`src/rtl/fermat_pkg.sv`:
```
// fermat_pkg: shared FSM state type and elaboration-time helpers for the Fermat inverse engine
package fermat_pkg;
  typedef enum logic [2:0] {IDLE, INIT, MUL, SQR, CHK, FIN} state_t;
  function automatic bit modulus_ok(int p, int width);
    if (p < 3 || p >= (1 << width)) return 1'b0;
    for (int d = 2; d * d <= p; d++) if (p % d == 0) return 1'b0;
    return 1'b1;
  endfunction
  function automatic int fermat_latency(int p, int width, bit self_check);
    int k = 0;
    int pc = 0;
    for (int x = p - 2; x != 0; x = x >> 1) begin
      k++;
      pc += x & 1;
    end
    return 2 + (k + pc + int'(self_check)) * (width + 1) + 1;
  endfunction
endpackage

```
`src/rtl/fermat_theorem_mod_mult.sv`:
```
// mod_mult: sequential MSB-first interleaved modular multiplier, WIDTH+1 cycles (ports: clk, reset active-low async, start, a, b -> done, product)
module mod_mult #(
  parameter int WIDTH = 5,
  parameter int P = 11
) (
  input  logic             clk,
  input  logic             reset,
  input  logic             start,
  input  logic [WIDTH-1:0] a,
  input  logic [WIDTH-1:0] b,
  output logic             done,
  output logic [WIDTH-1:0] product
);
  localparam int CW = $clog2(WIDTH + 1);
  localparam logic [WIDTH+1:0] PM = (WIDTH + 2)'(P);
  logic [WIDTH-1:0] r, aa, bb;
  logic [CW-1:0] cnt;
  logic busy;
  logic [WIDTH+1:0] t, t1;
  logic [WIDTH-1:0] t2;
  // 2r + bit*b < 3P, so two conditional subtractions bring it back below P
  always_comb begin
    t = {1'b0, r, 1'b0} + (aa[WIDTH-1] ? {2'b00, bb} : '0);
    t1 = t >= PM ? t - PM : t;
    t2 = WIDTH'(t1 >= PM ? t1 - PM : t1);
  end
  // done and product are presented during the final iteration so the caller can capture on that edge
  assign done = busy && cnt == CW'(1);
  assign product = t2;
  always_ff @(posedge clk or negedge reset)
    if (!reset) begin
      r <= '0;
      aa <= '0;
      bb <= '0;
      cnt <= '0;
      busy <= 1'b0;
    end else if (start) begin
      r <= '0;
      aa <= a;
      bb <= b;
      cnt <= CW'(WIDTH);
      busy <= 1'b1;
    end else if (busy) begin
      r <= t2;
      aa <= aa << 1;
      cnt <= cnt - CW'(1);
      busy <= cnt != CW'(1);
    end
endmodule

```
`src/rtl/fermat_theorem.sv`:
```
// fermat_theorem: self-starting A^(P-2) mod P inverse engine (ports: clk, reset active-low async -> result, done, inv_ok); macro FERMAT_SELF_CHECK_EN adds a CHK pass driving inv_ok
module fermat_theorem import fermat_pkg::*; #(
  parameter int WIDTH = 5,
  parameter int P = 11,
  parameter int A = 3
) (
  input  logic             clk,
  input  logic             reset,
  output logic [WIDTH-1:0] result,
  output logic             done,
  output logic             inv_ok
);
  if (!modulus_ok(P, WIDTH)) begin : g_bad_modulus
    $error("fermat_theorem: P must be a prime >= 3 and below 2**WIDTH");
  end
  localparam int AM = A % P;
  localparam logic [WIDTH-1:0] A_RED = WIDTH'(AM);
  localparam logic [WIDTH-1:0] E0 = WIDTH'(P - 2);
`ifdef FERMAT_SELF_CHECK_EN
  localparam state_t LAST = CHK;
`else
  localparam state_t LAST = FIN;
`endif
  state_t state, next;
  logic [WIDTH-1:0] base, acc, exp_r, exp_nxt, mm_a, mm_b, mm_p;
  logic busy, mm_start, mm_done;
  assign exp_nxt = exp_r >> 1;
  always_ff @(posedge clk or negedge reset)
    if (!reset) state <= IDLE;
    else state <= next;
  always_comb begin
    next = state;
    case (state)
      IDLE: next = INIT;
      INIT: next = E0 == '0 ? FIN : E0[0] ? MUL : SQR;
      MUL: next = mm_done ? SQR : MUL;
      SQR: next = !mm_done ? SQR : exp_nxt == '0 ? LAST : exp_nxt[0] ? MUL : SQR;
      CHK: next = mm_done ? FIN : CHK;
      default: next = FIN;
    endcase
  end
  // one multiplier shared by all three compute states; start fires on the first cycle of each pass
  always_comb begin
    mm_start = (state == MUL || state == SQR || state == CHK) && !busy;
    mm_a = state == MUL ? acc : state == SQR ? base : A_RED;
    mm_b = state == CHK ? acc : base;
  end
  mod_mult #(.WIDTH(WIDTH), .P(P)) u_mm (
    .clk(clk),
    .reset(reset),
    .start(mm_start),
    .a(mm_a),
    .b(mm_b),
    .done(mm_done),
    .product(mm_p)
  );
`ifdef FERMAT_SELF_CHECK_EN
  logic chk, ok_r;
  assign inv_ok = ok_r;
`else
  assign inv_ok = 1'b0;
`endif
  always_ff @(posedge clk or negedge reset)
    if (!reset) begin
      base <= '0;
      acc <= '0;
      exp_r <= '0;
      busy <= 1'b0;
      result <= '0;
      done <= 1'b0;
`ifdef FERMAT_SELF_CHECK_EN
      chk <= 1'b0;
      ok_r <= 1'b0;
`endif
    end else begin
      busy <= mm_start | (busy & ~mm_done);
      if (state == INIT) begin
        base <= A_RED;
        acc <= WIDTH'(1);
        exp_r <= E0;
      end
      if (mm_done && state == MUL) acc <= mm_p;
      if (mm_done && state == SQR) begin
        base <= mm_p;
        exp_r <= exp_nxt;
      end
`ifdef FERMAT_SELF_CHECK_EN
      if (mm_done && state == CHK) chk <= mm_p == WIDTH'(1);
      if (state == FIN) ok_r <= chk;
`endif
      if (state == FIN) begin
        result <= acc;
        done <= 1'b1;
      end
    end
endmodule

```
`config.mk`:
```
export PLATFORM = asap7
export DESIGN_NAME = fermat_theorem
export DESIGN_NICKNAME = d
export VERILOG_FILES = /design/src/rtl/fermat_pkg.sv /design/src/rtl/fermat_theorem_mod_mult.sv /design/src/rtl/fermat_theorem.sv
export SDC_FILE = /design/constraint.sdc
export NUM_CORES = 1
export LEC_CHECK = 0
export ABC_AREA = 0
export BUFFER_PORTS_ARGS = -buffer_cell BUFx2_ASAP7_75t_R
export CORE_ASPECT_RATIO = 2
export CORE_MARGIN = 1.5
export CORE_UTILIZATION = 58
export CORNER = TC
export DETAILED_ROUTE_END_ITERATION = 16
export MAX_ROUTING_LAYER = M5
export PLACE_DENSITY = 0.77
export SYNTH_ARGS = -nofsm -noshare
export SYNTH_HDL_FRONTEND = slang
export SYNTH_SLANG_ARGS = --single-unit
```
`constraint.sdc`:
```
# times in ps, capacitances in fF
create_clock -name clk -period 570 [get_ports clk]
set_clock_uncertainty 20 [all_clocks]
set_input_delay 142.5 -clock clk [delete_from_list [all_inputs] [get_ports clk]]
set_output_delay 142.5 -clock clk [all_outputs]
set_load 5 [all_outputs]
```
==> results of run 1 <==
==> cells by family (layout without fill, tap and decap cells) <==
logic type / count (synthesis) / count (layout) / share of synthesized area [%]
simple gates: 106 / 106 / 23.9
compound gates: 81 / 81 / 23.8
buf+inv: 49 / 52 / 6.57
flops: 42 / 42 / 39.0
xor+xnor: 14 / 14 / 5.61
fa+ha+maj: 2 / 2 / 0.822
other cells: 2 / 43 / 0.214
==> flip-flops by register name, summed over array words and instances (netlist names) <==
| signal | cells |
|---|---|
| state | 3 |
| acc | 5 |
| busy | 1 |
| u_mm.busy | 1 |
| u_mm.r | 5 |
| base | 5 |
| done | 1 |
| result | 5 |
| u_mm.aa | 5 |
| exp_r | 3 |
| u_mm.cnt | 3 |
| u_mm.bb | 5 |
==> power breakdown <==
part	total [W]	internal, W	switching [W]
Combinational	0.00000400	0.0000000982	0.00000387
Sequential	0.0000536	0.0000536	0
Clock	0.0000596	0.0000312	0.0000284
Total	0.000117	0.0000850	0.0000323
==> placed cells by master, fill, tap and decap left out, types with 4 or more instances in the layout <==
master       count
XOR2x2           4
OR2x2            4
OA21x2          12
BUFx4            5
DFFASRHQNx1     42
AND3x1          13
AO32x1           6
OR4x1            4
XNOR2x2          7
AND4x1           4
NAND2x1         29
AND2x2          13
INVx1           35
OR3x1           20
BUFx2            7
OA211x2         13
TIEHIx1         42
OAI21x1          8
NOR2x1          12
AO21x1          22
==> worst max-delay path, delay by kind of cell (launching register included) <==
kind	cells	cell delay, ps
simple gates	4	175
xor+xnor	3	118
flops	1	84
compound gates	2	81
fa+ha+maj	1	43
==> area by class of cell <==
type | instances | share of cell area, %
multi-input combinational | 203 | 48.5
clock buffer | 7 | 2.01
timing repair buffer | 9 | 1.50
clock inverter | 1 | 0.160
tie | 43 | 4.12
inverter | 35 | 3.35
sequential | 42 | 34.9
tap | 86 | 5.50
==> routing by layer <==
layer	global-route usage, %	routed length, microns	vias up
M1	-	-	1062
M2	12.5	227	1577
M7	-	0	-
M3	18.4	478	137
M4	1.19	48	25
M6	-	0	0
M5	3.25	36	0
==> worst min-delay path by stage <==
stage	startpoint	to	slack (ps)	cells after the start
6_report	done	done	36	1
5_1_grt	done	done	38	1
4_1_cts	done	done	36	1
3_5_place_dp	done	done	36	1
3_3_place_gp	done	done	36	1
2_1_floorplan	done	done	34	1
==> stage by stage <==
stage	utilization (%)	total power, W
2_1_floorplan	-	0.0000578
3_3_place_gp	65.3	0.0000593
3_5_place_dp	65.3	0.0000594
4_1_cts	66.8	0.000118
5_1_grt	66.8	0.000122
6_report	66.8	0.000117
==> reports/results.tsv, run 1 <==
metric	value	unit
CP Capture Type	flip-flop	
Slew @ Worst Pin	184	ps
cells taking the most area after synthesis	DFFASRHQNx1 39%, NAND2x1 6.2%, AO21x1 4.7%	
Layout area overhead	11.8	%
clk root buf	BUFx4	
Final ANT Viol Nets	0	
CTS tree	done	
final period utilization	92.5	%
Max-Cap Viols	0	
sequential fraction of the synthesis area	39.0	%
placed cells	418	
worst slack, placed	50.2	ps
core area	68.3	sq um
DR vias	2801	
Skew-Pair Late Insertion Delay	58	ps
DIE AREA	133	sq um
Slowest cell on crit path	DFFASRHQNx1	
vias per cell	6.58	
number of I/O port buffers	7	
CTS clk-pin slew, worst paths	26	ps
final instance area	45.6	sq um
WS Path Type	flip-flop to flip-flop	
Syn Std Cell Area	40.8	sq um
Hold Slack	35.9	ps
Async SR Flop Fraction	100	%
CTS Buf Count	5	
Syn Inst Count	296	
top post-synthesis cells by count	42 x DFFASRHQNx1, 35 x INVx1, 29 x NAND2x1, 22 x AO21x1, 20 x OR3x1	
Final Critical Period	527	ps
Post-CTS Setup Bufs	0	
Distinct cells, synth	41	
ant diodes	0	
Warnings, synthesis	1	
post-DP HPWL	616	microns
CTS Hold Buffers Added	0	
Fillers	389	
post_cts resized	0	
Worst EP arrival	560	ps
vias in the first global route	2608	
Worst R2R Path Depth	10	
post-synth top area cell	DFFASRHQNx1	
HP Class	flip-flop to flip-flop	
relative slew slack	42.5	%
Total Nets Final	342	
Total GRT Usage	9.72	%
RSZ-0062 raised after global routing	no	
slack of the critical path	42.7	ps
reg-to-reg startpoint	u_mm.aa[4]	
first-pass GRT wire length	1.25	mm
Max Clock Freq	1.90	GHz
startpoint types	flip-flop	
Avg Cell Area, Syn	0.138	sq um
Max Root-Sink Buffers	2	
CP required	603	ps
endpoints failing setup	0	
gr ovfl total	0	
fin cells	426	
drt pass-1 iters	4	
crit path capture	base[0]	
fin. max-slew vios	0	
Initial Util	59.7	%
post-synth top area share	39.0	%
CTS Sinks	42	
#FFs+latches synth	42	
Total Negative Setup Slacks	0	ps
VDD IR-drop max	0.00211	V
die width	8.93	microns
Routed WL	790	microns
DR iter-0 viols	117	
power density cells	2570	nW/um^2
Max FO, Critical Path	9	
pin count of the biggest net entering global routing	43	
Reg area	15.9	sq um
FP Rows	43	
DR WL/cell	1.85	microns
most frequent cell after synthesis	DFFASRHQNx1	
share of cells above drive strength 1	24.7	%
CTS H-tree lvls	2	
DRC	0	
Die H	14.9	microns
GP Congestion	0.602	
Synth Flop Type	DFFASRHQNx1	
run status	complete, no violations	
CP Launch Point	u_mm.aa[4]	
CP cell instances	OR3x1, FAx1, XNOR2x2, XNOR2x1, AND2x2, OR4x1, XNOR2x1, OA211x2, OR4x1, OA211x2	
reg2reg end	base[0]	
Top Ports	9	
footprint of the multi-input gates	22.1	sq um
placed instance area	44.6	sq um
setup slack, reg-to-reg	43	ps
largest stage delay on the critical path	84	ps
P_leak	39.6	nW
Hold Fails Final Rpt	0	
Note: power is estimated with default switching activity, not from simulation.
==> inputs of run 2 (changes only) <==
--- a/config.mk
+++ b/config.mk
@@ -5,7 +5,7 @@
 export SDC_FILE = /design/constraint.sdc
 export NUM_CORES = 1
 export LEC_CHECK = 0
-export ABC_AREA = 0
+export ABC_AREA = 1
 export BUFFER_PORTS_ARGS = -buffer_cell BUFx2_ASAP7_75t_R
 export CORE_ASPECT_RATIO = 2
 export CORE_MARGIN = 1.5
@@ -13,7 +13,7 @@
 export CORNER = TC
 export DETAILED_ROUTE_END_ITERATION = 16
 export MAX_ROUTING_LAYER = M5
-export PLACE_DENSITY = 0.77
+export PLACE_DENSITY_LB_ADDON = 0.05
 export SYNTH_ARGS = -nofsm -noshare
 export SYNTH_HDL_FRONTEND = slang
 export SYNTH_SLANG_ARGS = --single-unit
==> run 2 against run 1 <==
Effect of this change:
- routed wire length decreased by 11%
- critical endpoint is now acc[0]
- critical path type unchanged
- global-route usage shrank 0.21 points
- die area down 3.2%
- sequential cell count did not move
- largest cell class unchanged
- total power decreased by 13%
- sequential share of layout area grew 1.5 points
- clock-buffer cell count unchanged
- final cell count shrank 0.70%
- final area is 4.0% lower
==> reports/results.tsv, run 2 <==
metric	value	unit	change
number of I/O port buffers	7		unchanged
P_leak	35.0	nW	-11%
Async SR Flop Fraction	100	%	unchanged
top post-synthesis cells by count	53 x INVx1, 42 x DFFASRHQNx1, 40 x NAND2x1, 24 x OAI21x1, 18 x AO21x1		
CP Launch Point	u_mm.aa[4]		
Synth Flop Type	DFFASRHQNx1		
fin. max-slew vios	0		unchanged
Fillers	391		+0.51%
#FFs+latches synth	42		unchanged
Final Critical Period	515	ps	-12.5 ps
Hold Fails Final Rpt	0		unchanged
FP Rows	42		-2.3%
post-synth top area share	40.8	%	+1.8 points
cells taking the most area after synthesis	DFFASRHQNx1 41%, NAND2x1 9.0%, OAI21x1 7.2%		
reg2reg end	acc[0]		
CTS Buf Count	5		unchanged
relative slew slack	39.2	%	-3.2 points
final period utilization	90.3	%	-2.2 points
Post-CTS Setup Bufs	0		unchanged
Layout area overhead	12.3	%	
Worst Hold End	u_mm.bb[0]		
post-DP HPWL	585	microns	-5.2%
commonest non-fill, non-tap cell in the layout	INVx1		
slack of the critical path	55.2	ps	+12.5 ps
die width	8.80	microns	-1.5%
Die H	14.6	microns	-1.8%
most frequent cell after synthesis	INVx1		
Reg area	15.9	sq um	unchanged
Max-Cap Viols	0		unchanged
Worst R2R Path Depth	12		+2
DR iter-0 viols	45		-62%
CTS Hold Buffers Added	0		unchanged
CP Capture Type	flip-flop		
pin count of the biggest net entering global routing	43		unchanged
worst hold path depth	1		unchanged
GP Congestion	0.592		-1.7%
GR Util M4	1.09	%	-0.11 points
gr ovfl total	0		unchanged
startpoint types	flip-flop		
Total GRT Usage	9.51	%	-0.21 points
endpoints failing setup	0		unchanged
most frequent cells in the layout	53 x INVx1, 42 x DFFASRHQNx1, 42 x TIEHIx1		
first-pass GRT wire length	1.17	mm	-5.9%
power density cells	2340	nW/um^2	-9.0%
ant diodes	0		unchanged
Max Clock Freq	1.94	GHz	+2.4%
DIE AREA	128	sq um	-3.2%
DRC	0		unchanged
DR vias	2462		-12%
Routed WL	706	microns	-11%
Distinct cells, synth	33		-20%
worst slack, placed	55.1	ps	+4.86 ps
gr busiest metal	M3		
Initial Util	59.5	%	-0.17 points
Max Root-Sink Buffers	2		unchanged
setup slack, reg-to-reg	55	ps	+12 ps
Warnings, synthesis	1		unchanged
drt pass-1 iters	4		unchanged
WS Path Type	flip-flop to flip-flop		
Final ANT Viol Nets	0		unchanged
Syn Inst Count	290		-2.0%
Total Nets Final	342		unchanged
post-synth top area cell	DFFASRHQNx1		
CTS H-tree lvls	2		unchanged
reg-to-reg startpoint	u_mm.aa[4]		
Syn Std Cell Area	39.0	sq um	-4.4%
Max FO, Critical Path	5		-4
post_cts resized	0		unchanged
Total Negative Setup Slacks	0	ps	unchanged
Skew-Pair Late Insertion Delay	56	ps	-2 ps
Slew @ Worst Pin	194	ps	+10.4 ps
CP cell instances	NOR2x2, NAND2x1, FAx1, NOR2x2, NOR2x2, AOI21x1, NAND3x1, NAND2x2, OAI21x1, AOI21x1, XNOR2x1, AOI21x1		
M3 Track Usage GR	19.2	%	+0.75 points
clk root buf	BUFx4		
CTS clk-pin slew, worst paths	22	ps	-4 ps
Hold Crit Start	u_mm.bb[0]		
vias in the first global route	2475		-5.1%
VDD IR-drop max	0.00150	V	-29%
fin util	66.9	%	+0.086 points
largest stage delay on the critical path	106	ps	+22 ps
share of cells above drive strength 1	16.8	%	-7.9 points
run status	complete, no violations		
vias per cell	5.82		-11%
Top Ports	9		unchanged
footprint of the multi-input gates	19.9	sq um	-10%
CTS tree	done		
HP Class	flip-flop to flip-flop		
Worst EP arrival	532	ps	-27 ps
Slowest cell on crit path	FAx1		
sequential fraction of the synthesis area	40.8	%	+1.8 points
CTS Sinks	42		unchanged
core area	65.5	sq um	-4.1%
RSZ-0062 raised after global routing	no		
Avg Cell Area, Syn	0.135	sq um	-2.4%
grt M2 use	12.0	%	-0.50 points
DR WL/cell	1.67	microns	-10%
CP required	587	ps	-15 ps
-- run 2: changes by cell type after synthesis, sizes merged, moves of 11 or more --
cell,delta
INV,+20
OAI21,+16
OR3,-16
NAND2,+15
AOI21,+12
NOR2,+11
-- run 2: metal layers --
metal	part of all wire (%)	routed length [microns]
M4	3.7	26
M7	0	0
M2	28	197
M5	2.7	19
M6	0	0
M3	65	461
-- run 2: cell type report --
cell class | instances | area share (%)
inverters | 55 | 5.56
flip-flops and latches | 42 | 36.3
clock buffers | 7 | 1.50
repair buffers | 8 | 1.36
well taps | 84 | 5.59
tie cells | 43 | 4.29
multi-input cells | 184 | 45.4
-- run 2: kinds of logic after synthesis --
group	count (synthesis)	share of synthesized area, %
and+or+nand+nor	93	23.5
AOI/OAI and AO/OA	81	23.2
buffers and inverters	62	8.03
DFF	42	40.8
xor gates and xnor gates	9	3.74
other	2	0.224
adders and majority gates	1	0.523
-- run 2: worst max path at each step --
stage	end	slack [ps]
floorplan	u_mm.r[1]	85
global placement	u_mm.r[0]	60
detailed placement	u_mm.r[0]	55
CTS	base[0]	58
global route	base[0]	36
finish	acc[0]	55
-- run 2: where the power goes --
part	internal (W)	leakage, nW	total, W	switching (W)
Clock	0.0000194	0.733	0.0000447	0.0000254
Combinational	0.0000000983	27.7	0.00000400	0.00000388
Sequential	0.0000537	6.62	0.0000537	0
Total	0.0000732	35.0	0.000102	0.0000292
-- run 2: worst max-delay path, delay by kind of cell (launching register included) --
| kind | cells | cell delay [ps] |
|---|---|---|
| AOI/OAI and AO/OA | 4 | 111 |
| DFF | 1 | 84 |
| xor gates and xnor gates | 1 | 28 |
| adders and majority gates | 1 | 106 |
| and+or+nand+nor | 6 | 146 |
-- run 2: through the flow --
stage	hold WS, ps	total power, W	cells	area [sq um]
floorplan	38.2	0.0000577	331	40.8
global placement	40.5	0.0000594	416	43.2
detailed placement	40.7	0.0000594	416	43.2
CTS	40.1	0.000103	423	43.8
global route	42.5	0.000106	423	43.8
finish	39.9	0.000102	423	43.8
==> inputs of run 3 (changes only) <==
==> constraint.sdc (replaced) <==
# times in ps, capacitances in fF
create_clock -name clk -period 590 [get_ports clk]
set_clock_uncertainty 20 [all_clocks]
set_input_delay 147.5 -clock clk [delete_from_list [all_inputs] [get_ports clk]]
set_output_delay 147.5 -clock clk [all_outputs]
set_load 5 [all_outputs]
==> run 3 against run 2 <==
Effect of this change:
- maximum frequency about the same
- sequential cell count is the same
- global-route usage hardly changed
- clock-buffer cell count is the same
- first-iteration DRC count up 4.4%
- final cell count unchanged
- hold slack better by 0.21 ps
- final area is the same
- sequential power decreased by 3%
- combinational power down 3%
- sequential share of layout area did not move
==> reports/results.tsv, run 3 (synthesized netlist as in run 2, its figures left out) <==
metric	value	unit	change
endpoints failing setup	0		unchanged
stages on the worst setup path	12		unchanged
placed cells	416		unchanged
Slowest cell on crit path	FAx1		
share of cells above drive strength 1	16.8	%	unchanged
CTS tree	done		
DIE AREA	128	sq um	unchanged
post_cts resized	0		unchanged
GP Congestion	0.592		about the same
Top Ports	9		unchanged
CTS Sinks	42		unchanged
fin cells	423		unchanged
Fillers	388		-0.77%
fin. max-slew vios	0		unchanged
WS Path Type	flip-flop to flip-flop		
Slew @ Worst Pin	192	ps	-2.31 ps
fin util	66.9	%	unchanged
pin count of the biggest net entering global routing	43		unchanged
number of I/O port buffers	7		unchanged
largest stage delay on the critical path	106	ps	about the same
setup slack, reg-to-reg	75	ps	+20 ps
VDD IR-drop max	0.00207	V	+38%
commonest non-fill, non-tap cell in the layout	INVx1		
Post-CTS Setup Bufs	0		unchanged
CP Launch Point	u_mm.aa[4]		
Skew-Pair Late Insertion Delay	57	ps	about the same
Sw Pwr	0.0000284	W	-2.8%
Total Negative Setup Slacks	0	ps	unchanged
CP required	608	ps	+20 ps
die width	8.80	microns	unchanged
vias per cell	5.87		+0.85%
Max Root-Sink Buffers	2		unchanged
clk root buf	BUFx4		
Max-Cap Viols	0		unchanged
CTS Hold Buffers Added	0		unchanged
DR iter-0 viols	47		+4.4%
Max FO, Critical Path	5		unchanged
Initial Util	59.5	%	unchanged
Worst R2R Path Depth	12		unchanged
most frequent cells in the layout	53 x INVx1, 42 x DFFASRHQNx1, 42 x TIEHIx1		
clock power share	43.8	%	about the same
Hold Fails Final Rpt	0		unchanged
FP Rows	42		unchanged
relative slew slack	40.0	%	+0.72 points
Tot Pwr	0.0000991	W	-3.2%
P_leak	35.0	nW	unchanged
Seq pwr share	52.3	%	about the same
Layout area overhead	12.3	%	unchanged
Hold Crit Start	u_mm.bb[0]		
HP Class	flip-flop to flip-flop		
core area	65.5	sq um	unchanged
Routed WL	714	microns	+1.1%
post-DP HPWL	585	microns	about the same
worst slack, placed	74.9	ps	+19.8 ps
power density cells	2260	nW/um^2	-3.2%
worst hold path depth	1		unchanged
startpoint types	flip-flop		
Int Power	0.0000707	W	-3.4%
DR vias	2483		+0.85%
CTS H-tree lvls	2		unchanged
vias in the first global route	2444		-1.3%
Top delay family on crit path	simple AND/OR/NAND/NOR gates		
final period utilization	87.2	%	-3.1 points
Final Critical Period	515	ps	-0.0632 ps
Worst EP arrival	532	ps	about the same
first-pass GRT wire length	1.17	mm	about the same
RSZ-0062 raised after global routing	no		
CP Capture Type	flip-flop		
Total Nets Final	342		unchanged
Total GRT Usage	9.53	%	+0.022 points
gr ovfl total	0		unchanged
CP cell instances	NOR2x2, NAND2x1, FAx1, NOR2x2, NOR2x2, AOI21x1, NAND3x1, NAND2x2, OAI21x1, AOI21x1, XNOR2x1, AOI21x1		
ant diodes	0		unchanged
reg-to-reg startpoint	u_mm.aa[4]		
drt pass-1 iters	2		-2
DR WL/cell	1.69	microns	+1.1%
Buf/Inv on CP	0		unchanged
Final ANT Viol Nets	0		unchanged
CTS clk-pin slew, worst paths	21	ps	about the same
switching part of the total power	28.7	%	+0.13 points
CTS Buf Count	5		unchanged
run status	complete, no violations		
DRC	0		unchanged
Max Clock Freq	1.94	GHz	about the same
Die H	14.6	microns	unchanged
Comb power frac	3.9	%	about the same
slack of the critical path	75.3	ps	+20.1 ps
-- run 3: cell counts in the layout (fill, tap and decap cells not counted) --
No cell type changed its count.
-- run 3: final cells by class --
class	count	area, sq um	area share (%)
Inverter	55	2.43	5.56
Sequential cell	42	15.9	36.3
Timing Repair Buffer	8	0.598	1.36
Tap cell	84	2.45	5.59
Clock buffer	7	0.656	1.50
Multi-Input combinational cell	184	19.9	45.4
Tie cell	43	1.88	4.29
-- run 3: worst register-to-register path, delay by kind of cell (launching register included) --
kind / cells / stage delay [ps]
and+or+nand+nor: 6 / 148
AOI/OAI and AO/OA: 4 / 112
adders and majority gates: 1 / 106
DFF: 1 / 83
xor gates and xnor gates: 1 / 27
-- run 3: per-layer routing --
metal	wire (microns)	vias to the layer above	GRT usage (%)
M1	-	981	-
M2	197	1389	11.9
M3	464	95	19.1
M4	32	18	1.18
M5	20	0	2.28
M6	0	0	-
M7	0	-	-
-- run 3: power groups by stage --
stage | logic [W] | registers (W) | clock network, W
floorplan | 0.00000223 | 0.0000536 | 0
global placement | 0.00000378 | 0.0000536 | 0
detailed placement | 0.00000378 | 0.0000536 | 0
CTS | 0.00000378 | 0.0000519 | 0.0000441
global route | 0.00000418 | 0.0000518 | 0.0000467
finish | 0.00000387 | 0.0000519 | 0.0000434
-- run 3: worst paths after layout --
kind,to
min in group asynchronous,u_mm.r[4]
min reg2reg,u_mm.bb[0]
max in group asynchronous,u_mm.aa[1]
max,base[0]
max reg2reg,base[0]
min,u_mm.bb[0]
-- run 3: per-stage QoR --
| step | hold slack (ps) | instance area [sq um] |
|---|---|---|
| 2_1_floorplan | 38.2 | 40.8 |
| 3_3_place_gp | 40.5 | 43.2 |
| 3_5_place_dp | 40.7 | 43.2 |
| 4_1_cts | 40.1 | 43.8 |
| 5_1_grt | 42.5 | 43.8 |
| 6_report | 40.1 | 43.8 |
